[src/rtl/gpu_pkg.sv]
// Shared framebuffer definitions: command opcodes, default geometry,
// coordinate widths and the coordinate clamp helpers.
package gpu_pkg;

    localparam int XW         = 9;
    localparam int YW         = 8;
    localparam int DEF_WIDTH  = 320;
    localparam int DEF_HEIGHT = 200;

    typedef enum logic [1:0] {
        OP_NOP   = 2'b00,
        OP_READ  = 2'b01,
        OP_WRITE = 2'b10,
        OP_FILL  = 2'b11
    } op_t;

    typedef enum logic [2:0] {
        S_IDLE  = 3'd0,
        S_ISSUE = 3'd1,
        S_HOLD  = 3'd2,
        S_WAIT  = 3'd3,
        S_FIN   = 3'd4
    } seq_state_t;

    function automatic logic [XW-1:0] clamp_x(input logic [XW-1:0] v,
                                               input logic [XW-1:0] vmax);
        return (v > vmax) ? vmax : v;
    endfunction

    function automatic logic [YW-1:0] clamp_y(input logic [YW-1:0] v,
                                               input logic [YW-1:0] vmax);
        return (v > vmax) ? vmax : v;
    endfunction

endpackage

[src/rtl/fill_cursor.sv]
// Raster cursor over an inclusive, pre-ordered rectangle. Single pixels are
// loaded as a 1x1 rectangle so o_last is high immediately.
module fill_cursor
    import gpu_pkg::*;
(
    input  logic          clk,
    input  logic          reset,
    input  logic          i_load,
    input  logic          i_step,
    input  logic [XW-1:0] i_x0,
    input  logic [XW-1:0] i_x1,
    input  logic [YW-1:0] i_y0,
    input  logic [YW-1:0] i_y1,
    output logic [XW-1:0] o_x,
    output logic [YW-1:0] o_y,
    output logic          o_last
);

    logic [XW-1:0] r_x;
    logic [XW-1:0] r_xs;
    logic [XW-1:0] r_xe;
    logic [YW-1:0] r_y;
    logic [YW-1:0] r_ye;
    logic          w_row_end;

    assign w_row_end = (r_x == r_xe);

    always_ff @(posedge clk) begin
        if (reset) begin
            r_x  <= '0;
            r_xs <= '0;
            r_xe <= '0;
            r_y  <= '0;
            r_ye <= '0;
        end else if (i_load) begin
            r_x  <= i_x0;
            r_xs <= i_x0;
            r_xe <= i_x1;
            r_y  <= i_y0;
            r_ye <= i_y1;
        end else if (i_step) begin
            if (w_row_end) begin
                r_x <= r_xs;
                r_y <= r_y + 1'b1;
            end else begin
                r_x <= r_x + 1'b1;
            end
        end
    end

    assign o_x    = r_x;
    assign o_y    = r_y;
    assign o_last = w_row_end && (r_y == r_ye);

endmodule

[src/rtl/fb_port_seq.sv]
// Port-B command sequencer for the 1-bit framebuffer: single-pixel read/write
// and rectangle fill expanded into raster-order pixel writes.
//
// state | meaning
// IDLE  | ready for a command
// ISSUE | waiting for rdy_b, then strobe read_b/write_b
// HOLD  | cycle after a strobe; RAM still reports the previous rdy_b
// WAIT  | waiting for rdy_b; capture read data or strobe next fill pixel
// FIN   | done pulse; a new command may be accepted here
module fb_port_seq
    import gpu_pkg::*;
#(
    parameter int WIDTH  = DEF_WIDTH,
    parameter int HEIGHT = DEF_HEIGHT
) (
    input  logic          clk,
    input  logic          reset,
    input  logic          cmd_valid,
    output logic          cmd_ready,
    input  logic [1:0]    cmd_op,
    input  logic [XW-1:0] cmd_x0,
    input  logic [XW-1:0] cmd_x1,
    input  logic [YW-1:0] cmd_y0,
    input  logic [YW-1:0] cmd_y1,
    input  logic          cmd_color,
    output logic          done,
    output logic          rd_valid,
    output logic          rd_data,
    output logic [XW-1:0] x_b,
    output logic [YW-1:0] y_b,
    output logic          read_b,
    output logic          write_b,
    output logic          in_b,
    input  logic          rdy_b,
    input  logic          out_b
);

    localparam logic [XW-1:0] X_MAX = XW'(WIDTH - 1);
    localparam logic [YW-1:0] Y_MAX = YW'(HEIGHT - 1);

    seq_state_t    r_state;
    seq_state_t    w_next;
    op_t           r_op;
    logic          r_color;
    logic          r_pending;
    logic          r_rd_data;

    op_t           w_op_in;
    logic          w_accept;
    logic          w_fill;
    logic          w_load;
    logic          w_step;
    logic          w_last;
    logic [XW-1:0] w_cx0;
    logic [XW-1:0] w_cx1;
    logic [YW-1:0] w_cy0;
    logic [YW-1:0] w_cy1;
    logic [XW-1:0] w_lx0;
    logic [XW-1:0] w_lx1;
    logic [YW-1:0] w_ly0;
    logic [YW-1:0] w_ly1;

    assign w_op_in  = op_t'(cmd_op);
    assign w_accept = cmd_valid && cmd_ready;
    assign w_fill   = (w_op_in == OP_FILL);
    assign w_load   = w_accept && (w_op_in != OP_NOP);

    assign w_cx0 = clamp_x(cmd_x0, X_MAX);
    assign w_cx1 = clamp_x(cmd_x1, X_MAX);
    assign w_cy0 = clamp_y(cmd_y0, Y_MAX);
    assign w_cy1 = clamp_y(cmd_y1, Y_MAX);

    // Reads and writes become a 1x1 rectangle so the cursor drives every op.
    assign w_lx0 = (w_fill && (w_cx1 < w_cx0)) ? w_cx1 : w_cx0;
    assign w_lx1 = !w_fill ? w_cx0 : ((w_cx1 < w_cx0) ? w_cx0 : w_cx1);
    assign w_ly0 = (w_fill && (w_cy1 < w_cy0)) ? w_cy1 : w_cy0;
    assign w_ly1 = !w_fill ? w_cy0 : ((w_cy1 < w_cy0) ? w_cy0 : w_cy1);

    // Cursor advances during HOLD so the next pixel is on x_b/y_b by WAIT.
    assign w_step = (r_state == S_HOLD) && !w_last;

    fill_cursor u_cursor (
        .clk    (clk),
        .reset  (reset),
        .i_load (w_load),
        .i_step (w_step),
        .i_x0   (w_lx0),
        .i_x1   (w_lx1),
        .i_y0   (w_ly0),
        .i_y1   (w_ly1),
        .o_x    (x_b),
        .o_y    (y_b),
        .o_last (w_last)
    );

    always_ff @(posedge clk) begin
        if (reset) begin
            r_state <= S_IDLE;
        end else begin
            r_state <= w_next;
        end
    end

    always_ff @(posedge clk) begin
        if (reset) begin
            r_op      <= OP_NOP;
            r_color   <= 1'b0;
            r_pending <= 1'b0;
            r_rd_data <= 1'b0;
        end else begin
            if (w_accept) begin
                r_op <= w_op_in;
            end
            if (w_load) begin
                r_color <= cmd_color;
            end
            if (r_state == S_HOLD) begin
                r_pending <= !w_last;
            end
            if ((r_state == S_WAIT) && rdy_b && (r_op == OP_READ)) begin
                r_rd_data <= out_b;
            end
        end
    end

    always_comb begin
        w_next = r_state;
        case (r_state)
            S_IDLE: begin
                if (w_accept) begin
                    w_next = (w_op_in == OP_NOP) ? S_FIN : S_ISSUE;
                end
            end
            S_ISSUE: begin
                if (rdy_b) begin
                    w_next = S_HOLD;
                end
            end
            S_HOLD: begin
                w_next = S_WAIT;
            end
            S_WAIT: begin
                if (rdy_b) begin
                    w_next = r_pending ? S_HOLD : S_FIN;
                end
            end
            S_FIN: begin
                if (w_accept) begin
                    w_next = (w_op_in == OP_NOP) ? S_FIN : S_ISSUE;
                end else begin
                    w_next = S_IDLE;
                end
            end
            default: begin
                w_next = S_IDLE;
            end
        endcase
    end

    always_comb begin
        cmd_ready = 1'b0;
        done      = 1'b0;
        rd_valid  = 1'b0;
        read_b    = 1'b0;
        write_b   = 1'b0;
        case (r_state)
            S_IDLE: begin
                cmd_ready = 1'b1;
            end
            S_ISSUE: begin
                if (rdy_b) begin
                    read_b  = (r_op == OP_READ);
                    write_b = (r_op != OP_READ);
                end
            end
            S_WAIT: begin
                write_b = rdy_b && r_pending;
            end
            S_FIN: begin
                cmd_ready = 1'b1;
                done      = 1'b1;
                rd_valid  = (r_op == OP_READ);
            end
            default: begin
                cmd_ready = 1'b0;
            end
        endcase
    end

    assign in_b    = r_color;
    assign rd_data = r_rd_data;

endmodule

[config.mk]
export PLATFORM = asap7
export DESIGN_NAME = fb_port_seq
export DESIGN_NICKNAME = d
export VERILOG_FILES = /design/src/rtl/gpu_pkg.sv /design/src/rtl/fill_cursor.sv /design/src/rtl/fb_port_seq.sv
export SDC_FILE = /design/constraint.sdc
export NUM_CORES = 1
export LEC_CHECK = 0
export ABC_AREA = 1
export BUFFER_PORTS_ARGS = -buffer_cell BUFx2_ASAP7_75t_R
export CORE_MARGIN = 1
export CORE_UTILIZATION = 54
export CORNER = TC
export DETAILED_ROUTE_END_ITERATION = 10
export HOLD_SLACK_MARGIN = 15.0
export PLACE_DENSITY = 0.85
export SYNTH_ARGS = -nofsm -noshare
export SYNTH_HDL_FRONTEND = slang
export SYNTH_HIERARCHICAL = 1
export SYNTH_MINIMUM_KEEP_SIZE = 0
export SYNTH_SLANG_ARGS = --single-unit
[constraint.sdc]
# times in ps, capacitances in fF
create_clock -name clk -period 379 [get_ports clk]
set_clock_uncertainty 20 [all_clocks]
set_input_delay 56.85 -clock clk [delete_from_list [all_inputs] [get_ports clk]]
set_output_delay 56.85 -clock clk [all_outputs]
set_load 1 [all_outputs]
---- Word-level counts from Yosys, hierarchy flattened ----
Index checks and enable logic that the tools add are counted.
storage, ports and cells
  register bits ........................... 51
  input port bits ......................... 42
  output and inout port bits .............. 24
  logic and storage cells ................. 78
cells by class
  $lt $le $gt $ge ......................... 6
  mux-type cells .......................... 30
  reduce and logical (&&, ||, !) cells .... 18
  equality and inequality tests ........... 12
  add/sub/neg operators ................... 2
operators with widths
  operator                                        number
  two-way mux 9 bit                               8
  two-way mux 8 bit                               8
  > comparator 9 bit (second input constant)      2
  two-way mux 3 bit                               6
  > comparator 8 bit (second input constant)      2
  case mux 3 bit (5 select lines)                 1
  adder 9 x 1 -> 9 bit (second input constant)    1
  == test 9 bit                                   1
  logical AND 1 bit                               9
  < comparator 9 bit                              1
  adder 8 x 1 -> 8 bit (second input constant)    1
  == test 8 bit                                   1
  < comparator 8 bit                              1
  == test 3 x 2 -> 1 bit (second input constant)  2
  two-way mux 1 bit                               6
  inequality test 2 bit (second input constant)   3
  nonzero test 2 bit                              3
  == test 3 x 1 -> 1 bit (second input constant)  1
  == test 3 bit (second input constant)           1
  logical NOT 3 bit                               1
  AND reduction 3 bit                             1
  == test 2 x 1 -> 1 bit (second input constant)  1
  == test 2 bit (second input constant)           1
  logical NOT 2 bit                               1
  5 further kinds                                 5

---- Longest topological paths before layout ----
Gate-level depths: netlist (run 1).
  depth in word-level cells ............... 7
  gate-level depth with buffers ........... 15
  gate-level depth less buffers ........... 14

---- Hierarchy ----
Netlist (run 1), hierarchy kept.
modules (own cells, without submodules)
  module       area an instance (µm²)  instances  cells an instance  seq. area each (µm²)
  fill_cursor  38.098                  1          293                12.539
  fb_port_seq  34.278                  1          334                2.333

---- Worst setup path after synthesis (run 1) ----
No wires, ideal clock.
  kind .................................... input -> register
  start point ............................. input port cmd_y1[6]
  end point ............................... register u_cursor.r_y[1] (netlist: u_cursor/o_y[1])
  stages .................................. 15
  arrival time ............................ 352.0 ps
  required time ........................... 337.5 ps
  setup time .............................. 21.5 ps
  setup slack ............................. -14.5 ps
  path buffers ............................ 2
  path through ............................ BUFx3 NAND2x2 AND2x2 INVx1 OA21x2 INVx1 AO21x1 AOI21x1 BUFx6f NAND3x1 NAND2x1 AND2x2 AO21x1 NAND2x1 AOI21x1
between the ends
  word-level cells in the longest chain between the ends .. 6
RTL lines
  item                    line               source
  start: declaration      fb_port_seq.sv:24  input logic [YW-1:0] cmd_y1,
  > comparator 8 bit      gpu_pkg.sv:32      return (v > vmax) ? vmax : v;
  two-way mux 8 bit *     gpu_pkg.sv:32
  < comparator 8 bit      fb_port_seq.sv:76  assign w_ly0 = (w_fill && (w_cy1 < w_cy0)) ? w_cy1 : w_cy0;
  logical AND 1 bit       fb_port_seq.sv:76
  two-way mux 8 bit *     fb_port_seq.sv:76
  via w_ly0[1]            fb_port_seq.sv:60  logic [YW-1:0] w_ly0;
  two-way mux 8 bit *     fill_cursor.sv:35  end else if (i_load) begin
  end signal: assignment  fill_cursor.sv:39  r_y <= i_y0;
  end signal: assignment  fill_cursor.sv:44  r_y <= r_y + 1'b1;
  end: declaration        fill_cursor.sv:22  logic [YW-1:0] r_y;
Mark *: on every way through the listed nets, which the timed path passes. The rest lies on a longest branch.
A chain may end at the register's enable or synchronous reset.

---- Final worst setup path (run 1) ----
  start point ............................. register u_cursor.r_x[4] (netlist: u_cursor/o_x[4])
  end point ............................... register u_cursor.r_x[1] (netlist: u_cursor/o_x[1])
between the ends
  word-level cells in the longest chain between the ends .. 5
  elaborated cells on any way between the ends .. 8
  those cells by class .................... 1 x eq/ne; 3 x mux; 4 x reduce/logical
RTL lines
  item                          line               source
  start: declaration            fill_cursor.sv:19  logic [XW-1:0] r_x;
  start signal: assignment      fill_cursor.sv:36  r_x <= i_x0;
  start signal: assignment      fill_cursor.sv:43  r_x <= r_xs;
  start signal: assignment      fill_cursor.sv:46  r_x <= r_x + 1'b1;
  == test 9 bit                 fill_cursor.sv:26  assign w_row_end = (r_x == r_xe);
  logical AND 1 bit             fill_cursor.sv:53  assign o_last = w_row_end && (r_y == r_ye);
  via w_last                    fb_port_seq.sv:53  logic w_last;
  logical NOT 1 bit             fb_port_seq.sv:80  assign w_step = (r_state == S_HOLD) && !w_last;
  logical AND 1 bit             fb_port_seq.sv:80
  via w_step                    fb_port_seq.sv:52  logic w_step;
  nonzero test 2 bit (no line)  -
The timed path passes the listed nets, and every way through them passes these cells. The select of a mux whose other input is x is not followed.

==> results.sh, run 1 <==
export IMPL_status="complete, no violations"
export IMPL_drt_m2_wl_um=504
export IMPL_wl_per_cell_um=1.526
export IMPL_ys_ff_latch=51
export IMPL_min_path_type="in2reg"
export IMPL_p_clk_share_pct=8.8
export IMPL_worstSetupStartpointType="flip-flop"
export IMPL_pwr_share_comb_pct=61.6
export IMPL_rows=42
export IMPL_yosysSeqAreaShare_pct=20.55
export IMPL_p_leak_nw=71.51
export IMPL_cts_buffers=5
export IMPL_routabilityCongestion=0.5031
export IMPL_clock_tree_buffer_depth=2
export IMPL_clk_latency_ps=59
export IMPL_top_layer_used="M5"
export IMPL_synth_area_top_cells="DFFHQNx1, NAND2x1, OAI21x1"
export IMPL_cp_max_fo=9
export IMPL_final_hold_viol_count=0
export IMPL_synth_cell_types=39
export IMPL_synth_top_area_share_pct=20.55
export IMPL_totalWireLength_mm=1.270
export IMPL_first_iter_violations=35
export IMPL_slew_headroom_pct=66.19
export IMPL_switchingPower_w=0.0004027
export IMPL_die_y_um=13.58
export IMPL_syn_nets=669
export IMPL_synthesis_area_um2=72.38
export IMPL_crit_slowest_cell="DFFHQNx1"
export IMPL_layout_drive_gt1_share_pct=36.10
export IMPL_finalSetupTns_ps=0
export IMPL_pwr_share_seq_pct=29.6
export IMPL_vias_per_cell=6.317
export IMPL_fmax_mhz=2737
export IMPL_cts_max_level=2
export IMPL_critPathCaptureType="flip-flop"
export IMPL_coreArea_um2=130.4
export IMPL_wl_m3_um=643
export IMPL_postSynthAreaPerCell_um2=0.1154
export IMPL_dieWidth_um=13.58
export IMPL_p_int_w=0.0005129
export IMPL_synth_compound_area_share_pct=26.51
export IMPL_dr_pass1_iters=2
export IMPL_ioPinCount=66
export IMPL_area_delta_synth_final_pct=17.12
export IMPL_fill_cells=691
export IMPL_layout_common_cells="NAND2x1, INVx1, BUFx2"
export IMPL_drc=0
export IMPL_synthArstFlopShare_pct=0
export IMPL_stdcell_count=832
export IMPL_fin_crit_sh_pct=96.39
export IMPL_cp_arrival_ps=389
export IMPL_rsz0062_at_grt="no"
export IMPL_cts_tree="built"
export IMPL_wl_m4_um=102
export IMPL_ir_drop_v=0.003535
export IMPL_maxCapViolations=0
export IMPL_track_usage_pct=8.978
export IMPL_layout_commonest_cell="NAND2x1"
export IMPL_worstMarginPinSlew_ps=108.2
export IMPL_dp_cells=817
export IMPL_vias=5256
export IMPL_switching_share_pct=43.98
export IMPL_grt_pass1_vias=5113
export IMPL_clk_pin_slew_ps=30
export IMPL_layout_nets=789
export IMPL_synth_warnings=33
export IMPL_synth_fa_ha_area_share_pct=0
export IMPL_p_per_area_nw_per_um2=10800
export IMPL_cts_root_buffer="BUFx4"
export IMPL_fin_crit_ps=365.3
export IMPL_initial_utilization_pct=55.49
export IMPL_slew_violations=0
export IMPL_synthSimpleGateAreaFrac_pct=35.98
export IMPL_synth_comb_area_leader="simple AND/OR/NAND/NOR gates"
export IMPL_numClockSinks=51
export IMPL_grt_max_degree=39
export IMPL_synthFlopType="DFFHQNx1"
export IMPL_syn_inst=627
export IMPL_p_total_w=0.0009156
export IMPL_grt_pass1_wl_mm=2.228
export IMPL_critical_path_max_stage_delay_ps=76
export IMPL_required_ps=403
export IMPL_port_buffer_count=65
export IMPL_synth_xor_area_share_pct=8.340
export IMPL_overflow=0
export IMPL_dieArea_um2=184.3
export IMPL_synth_area_leader_cell="DFFHQNx1"
export IMPL_ant_nets=0
export IMPL_crit_chain="XNOR2x1 -> NAND2x1 -> NOR2x2 -> INVx1 -> NOR2x1 -> AND3x1 -> INVx1 -> AND2x2 -> NOR2x1 -> INVx2 -> OA21x2 -> AOI21x1"
export IMPL_finalSetupViolCount=0
export IMPL_n_antenna_cell=0
export IMPL_dpl_hpwl_mm=1.078
export IMPL_critical_path_class="reg2reg"
[cell type report]
cell class	count	area (um^2)	area share (%)
multi-input combinational	468	51.57	60.84
sequential	51	14.87	17.54
inverter	86	4.053	4.782
tap	84	2.449	2.890
clock buffer	6	0.5832	0.6880
timing repair buffer	135	11.10	13.09
clock inverter	2	0.1458	0.1720
[through the flow]
stage               hold slack, ps  cell area (um^2)  util, %  worst slack (ps)
global route                 17.39             84.77    64.99             1.312
global placement             50.06             83.40    63.94            -7.298
finish                       18.03             84.77    64.99             13.70
floorplan                    48.90             72.91        -            -9.221
CTS                          17.21             84.56    64.83            0.5988
detailed placement           50.40             83.40    63.94            -16.55
[timing repair]
item,in CTS,in global routing
hold buffers,4,0
hold endpoints to repair,7,0
setup buffers,1,2
setup endpoints to repair,2,9
gates resized for setup,0,2
[state kept, by name, summed over array words and instances (netlist names)]
register,cells
u_cursor/o_x,9
in_b,1
u_cursor/r_xs,9
u_cursor/r_ye,8
u_cursor/o_y,8
r_pending,1
u_cursor/r_xe,9
rd_data,1
r_state,3
r_op,2
[Yosys cell counts (2+ instances only)]
master,count
AOI21x1,53
NOR2x2,11
BUFx6f,2
XOR2x1,3
XOR2x2,19
INVx1,81
AND2x2,23
AOI22x1,2
DFFHQNx1,51
INVx2,2
OR3x1,5
XNOR2x1,4
NAND2x2,5
OA211x2,20
NAND2x1,134
AND3x1,11
NAND3x1,19
AND4x1,2
AO21x1,18
XNOR2x2,11
OA21x2,14
NOR2x1,33
NAND3x2,2
BUFx3,2
NOR3x1,3
OAI21x1,59
OR2x2,10
BUFx2,16
INVx8,2
[power groups by stage]
stage | Clock, W | Sequential [W] | Combinational, W
final | 0.0000804 | 0.000271 | 0.000564
after CTS | 0.0000817 | 0.000272 | 0.000562
after detailed placement | 0 | 0.000279 | 0.000556
after global placement | 0 | 0.000278 | 0.000548
after global routing | 0.0000860 | 0.000275 | 0.000592
after floorplan | 0 | 0.000277 | 0.000465
[kinds of logic (layout without fill, tap and decap cells)]
logic type,count (synthesis),count (layout)
AO/OA/AOI/OAI,170,170
XOR/XNOR,37,37
buffers and inverters,108,229
flip-flops,51,51
AND/OR/NAND/NOR,261,261
[layer usage]
metal,vias to the layer above,GRT usage (%)
M3,208,18.63
M7,-,0
M5,0,1.723
M1,2244,-
M6,0,0
M2,2784,21.11
M4,20,1.956
[critical path, delay by kind of cell (launching register included)]
kind / cells / cell delay (ps)
XOR/XNOR: 1 / 30
AO/OA/AOI/OAI: 2 / 42
buffers and inverters: 3 / 49
flip-flops: 1 / 76
AND/OR/NAND/NOR: 6 / 130
[worst paths after layout]
path / from / end / slack, ps / cells after the start
setup / recovery: u_cursor/o_x[4] / u_cursor/o_x[1] / 14 / 12
hold / removal: reset / u_cursor/r_xs[5] / 18 / 3
setup reg to reg: u_cursor/o_x[4] / u_cursor/o_x[1] / 14 / 12
hold reg to reg: u_cursor/r_xs[2] / u_cursor/o_x[2] / 48 / 3
(Power assumes the default switching activity.)
==> inputs of run 2 (changes only) <==
--- a/config.mk
+++ b/config.mk
@@ -7,12 +7,12 @@
 export LEC_CHECK = 0
 export ABC_AREA = 1
 export BUFFER_PORTS_ARGS = -buffer_cell BUFx2_ASAP7_75t_R
-export CORE_MARGIN = 1
-export CORE_UTILIZATION = 54
+export CORE_UTILIZATION = 40
 export CORNER = TC
 export DETAILED_ROUTE_END_ITERATION = 10
 export HOLD_SLACK_MARGIN = 15.0
-export PLACE_DENSITY = 0.85
+export PLACE_DENSITY = 0.68
+export SLEW_MARGIN = 30
 export SYNTH_ARGS = -nofsm -noshare
 export SYNTH_HDL_FRONTEND = slang
 export SYNTH_HIERARCHICAL = 1
==> results.sh, run 2 (synthesis results as in run 1) <==
export IMPL_status="complete, no violations"
export IMPL_clock_tree_buffer_depth=2
export IMPL_grt_pass1_wl_mm=2.260
export IMPL_wl_m3_um=629
export IMPL_worst_slack_ps=14.48
export IMPL_ir_drop_v=0.003654
export IMPL_die_y_um=15.45
export IMPL_critical_path_class="reg2reg"
export IMPL_p_leak_nw=73.86
export IMPL_drc=0
export IMPL_fin_crit_sh_pct=96.18
export IMPL_drt_m2_wl_um=579
export IMPL_cp_arrival_ps=401
export IMPL_numClockSinks=51
export IMPL_min_path_type="in2reg"
export IMPL_dr_pass1_iters=4
export IMPL_cp_max_fo=40
export IMPL_n_antenna_cell=0
export IMPL_p_int_w=0.0005399
export IMPL_final_hold_viol_count=0
export IMPL_p_per_area_nw_per_um2=10910
export IMPL_cts_root_buffer="BUFx4"
export IMPL_layout_commonest_cell="NAND2x1"
export IMPL_critPathCaptureType="flip-flop"
export IMPL_clk_pin_slew_ps=29
export IMPL_reg2reg_depth=8
export IMPL_clk_latency_ps=59
export IMPL_cts_buffers=5
export IMPL_initial_utilization_pct=40.85
export IMPL_wl_m4_um=97
export IMPL_switching_share_pct=42.83
export IMPL_ioPinCount=66
export IMPL_grt_pass1_vias=5022
export IMPL_rows=49
export IMPL_fill_cells=934
export IMPL_vias=5222
export IMPL_pwr_share_seq_pct=28.5
export IMPL_layout_drive_gt1_share_pct=36.77
export IMPL_slew_headroom_pct=66.67
export IMPL_totalWireLength_mm=1.325
export IMPL_gr_usage_m3_pct=13.47
export IMPL_regToRegSetupSlack_ps=14
export IMPL_regArea_um2=14.87
export IMPL_pwr_share_comb_pct=60.7
export IMPL_slew_violations=0
export IMPL_ant_nets=0
export IMPL_p_clk_share_pct=10.8
export IMPL_first_iter_violations=85
export IMPL_switchingPower_w=0.0004045
export IMPL_final_core_util_pct=48.85
export IMPL_grt_max_degree=41
export IMPL_fin_hold_ws_ps=20.90
export IMPL_grt_busiest_layer="M2"
export IMPL_m4_usage_pct=1.924
export IMPL_rsz0062_at_grt="yes"
export IMPL_wl_per_cell_um=1.552
export IMPL_fin_crit_ps=364.5
export IMPL_layout_nets=798
export IMPL_m2_usage_pct=17.23
export IMPL_coreArea_um2=177.2
export IMPL_vias_per_cell=6.115
export IMPL_layout_common_cells="NAND2x1, INVx1, BUFx2"
export IMPL_maxCapViolations=0
export IMPL_multiInputGateArea_um2=51.63
export IMPL_dpl_hpwl_mm=1.138
export IMPL_dieArea_um2=238.7
export IMPL_worstHoldStart="reset"
export IMPL_finalSetupViolCount=0
export IMPL_worstSetupStartpointType="flip-flop"
export IMPL_cts_tree="built"
export IMPL_worstMarginPinSlew_ps=106.7
export IMPL_r2r_end="u_cursor/o_y[2]"
export IMPL_whs_endpoint="u_cursor/o_x[8]"
export IMPL_dieWidth_um=15.45
export IMPL_routabilityCongestion=0.5537
export IMPL_cts_max_level=2
export IMPL_fmax_mhz=2743
export IMPL_port_buffer_count=65
export IMPL_whs_path_depth=2
export IMPL_place_ws_ps=-15.37
export IMPL_area_delta_synth_final_pct=19.58
export IMPL_required_ps=416
export IMPL_track_usage_pct=6.951
export IMPL_r2r_start="r_state[0]"
export IMPL_overflow=0
export IMPL_finalSetupTns_ps=0
## run 2: layer usage
metal / vias up / share of wire [%]
M4: 22 / 7.3
M6: 0 / 0
M2: 2757 / 44
M7: - / 0
M3: 182 / 47
M5: 0 / 1.4
M1: 2261 / -
## run 2: timing repair
action	4_1_cts	5_1_grt
endpoints found under the hold margin	3	0
hold buffers	3	0
gates resized for setup	0	2
setup endpoints to repair	2	9
setup buffers	2	0
## run 2: per-stage QoR
step                 power, W  cells  area, um^2
CTS                 0.0009478    854       86.47
global route        0.0009817    854       86.55
floorplan           0.0007426    627       72.91
global placement    0.0008380    842       85.06
detailed placement  0.0008449    842       85.06
finish              0.0009444    854       86.55
## run 2: worst max-delay path, cell delays in order, from the launching register on
cell and delay (ps):
DFFHQNx1 74, AND3x1 51, AND2x2 54, INVx1 33, BUFx6f 40, AND3x1 27
AO21x1 23, NAND2x1 15, AOI21x1 12
## run 2: worst max-delay path by stage
stage                    start                to  slack (ps)  cells after the start
2_1_floorplan        cmd_y1[6]   u_cursor/o_y[1]          -9                     15
3_3_place_gp         cmd_x0[8]  u_cursor/r_xe[1]          -9                     13
3_5_place_dp         cmd_x0[8]  u_cursor/r_xe[1]         -15                     14
4_1_cts        u_cursor/o_x[8]   u_cursor/o_x[1]           4                     12
5_1_grt             r_state[0]   u_cursor/o_y[2]        -0.2                      8
6_report            r_state[0]   u_cursor/o_y[2]          14                      8
## run 2: cell type report
type	instances	area share [%]
clock buffer	6	1.095
sequential	51	17.18
tap	98	3.302
inverter	86	4.666
multi-input combinational	468	59.65
clock inverter	1	0.08423
timing repair buffer	144	14.02
## run 2: power by group through the flow
stage / Combinational [W] / Sequential (W) / Clock [W]
after global placement: 0.000562 / 0.000276 / 0
final: 0.000573 / 0.000269 / 0.000102
after detailed placement: 0.000568 / 0.000277 / 0
after floorplan: 0.000465 / 0.000277 / 0
after CTS: 0.000574 / 0.000269 / 0.000104
after global routing: 0.000602 / 0.000273 / 0.000108
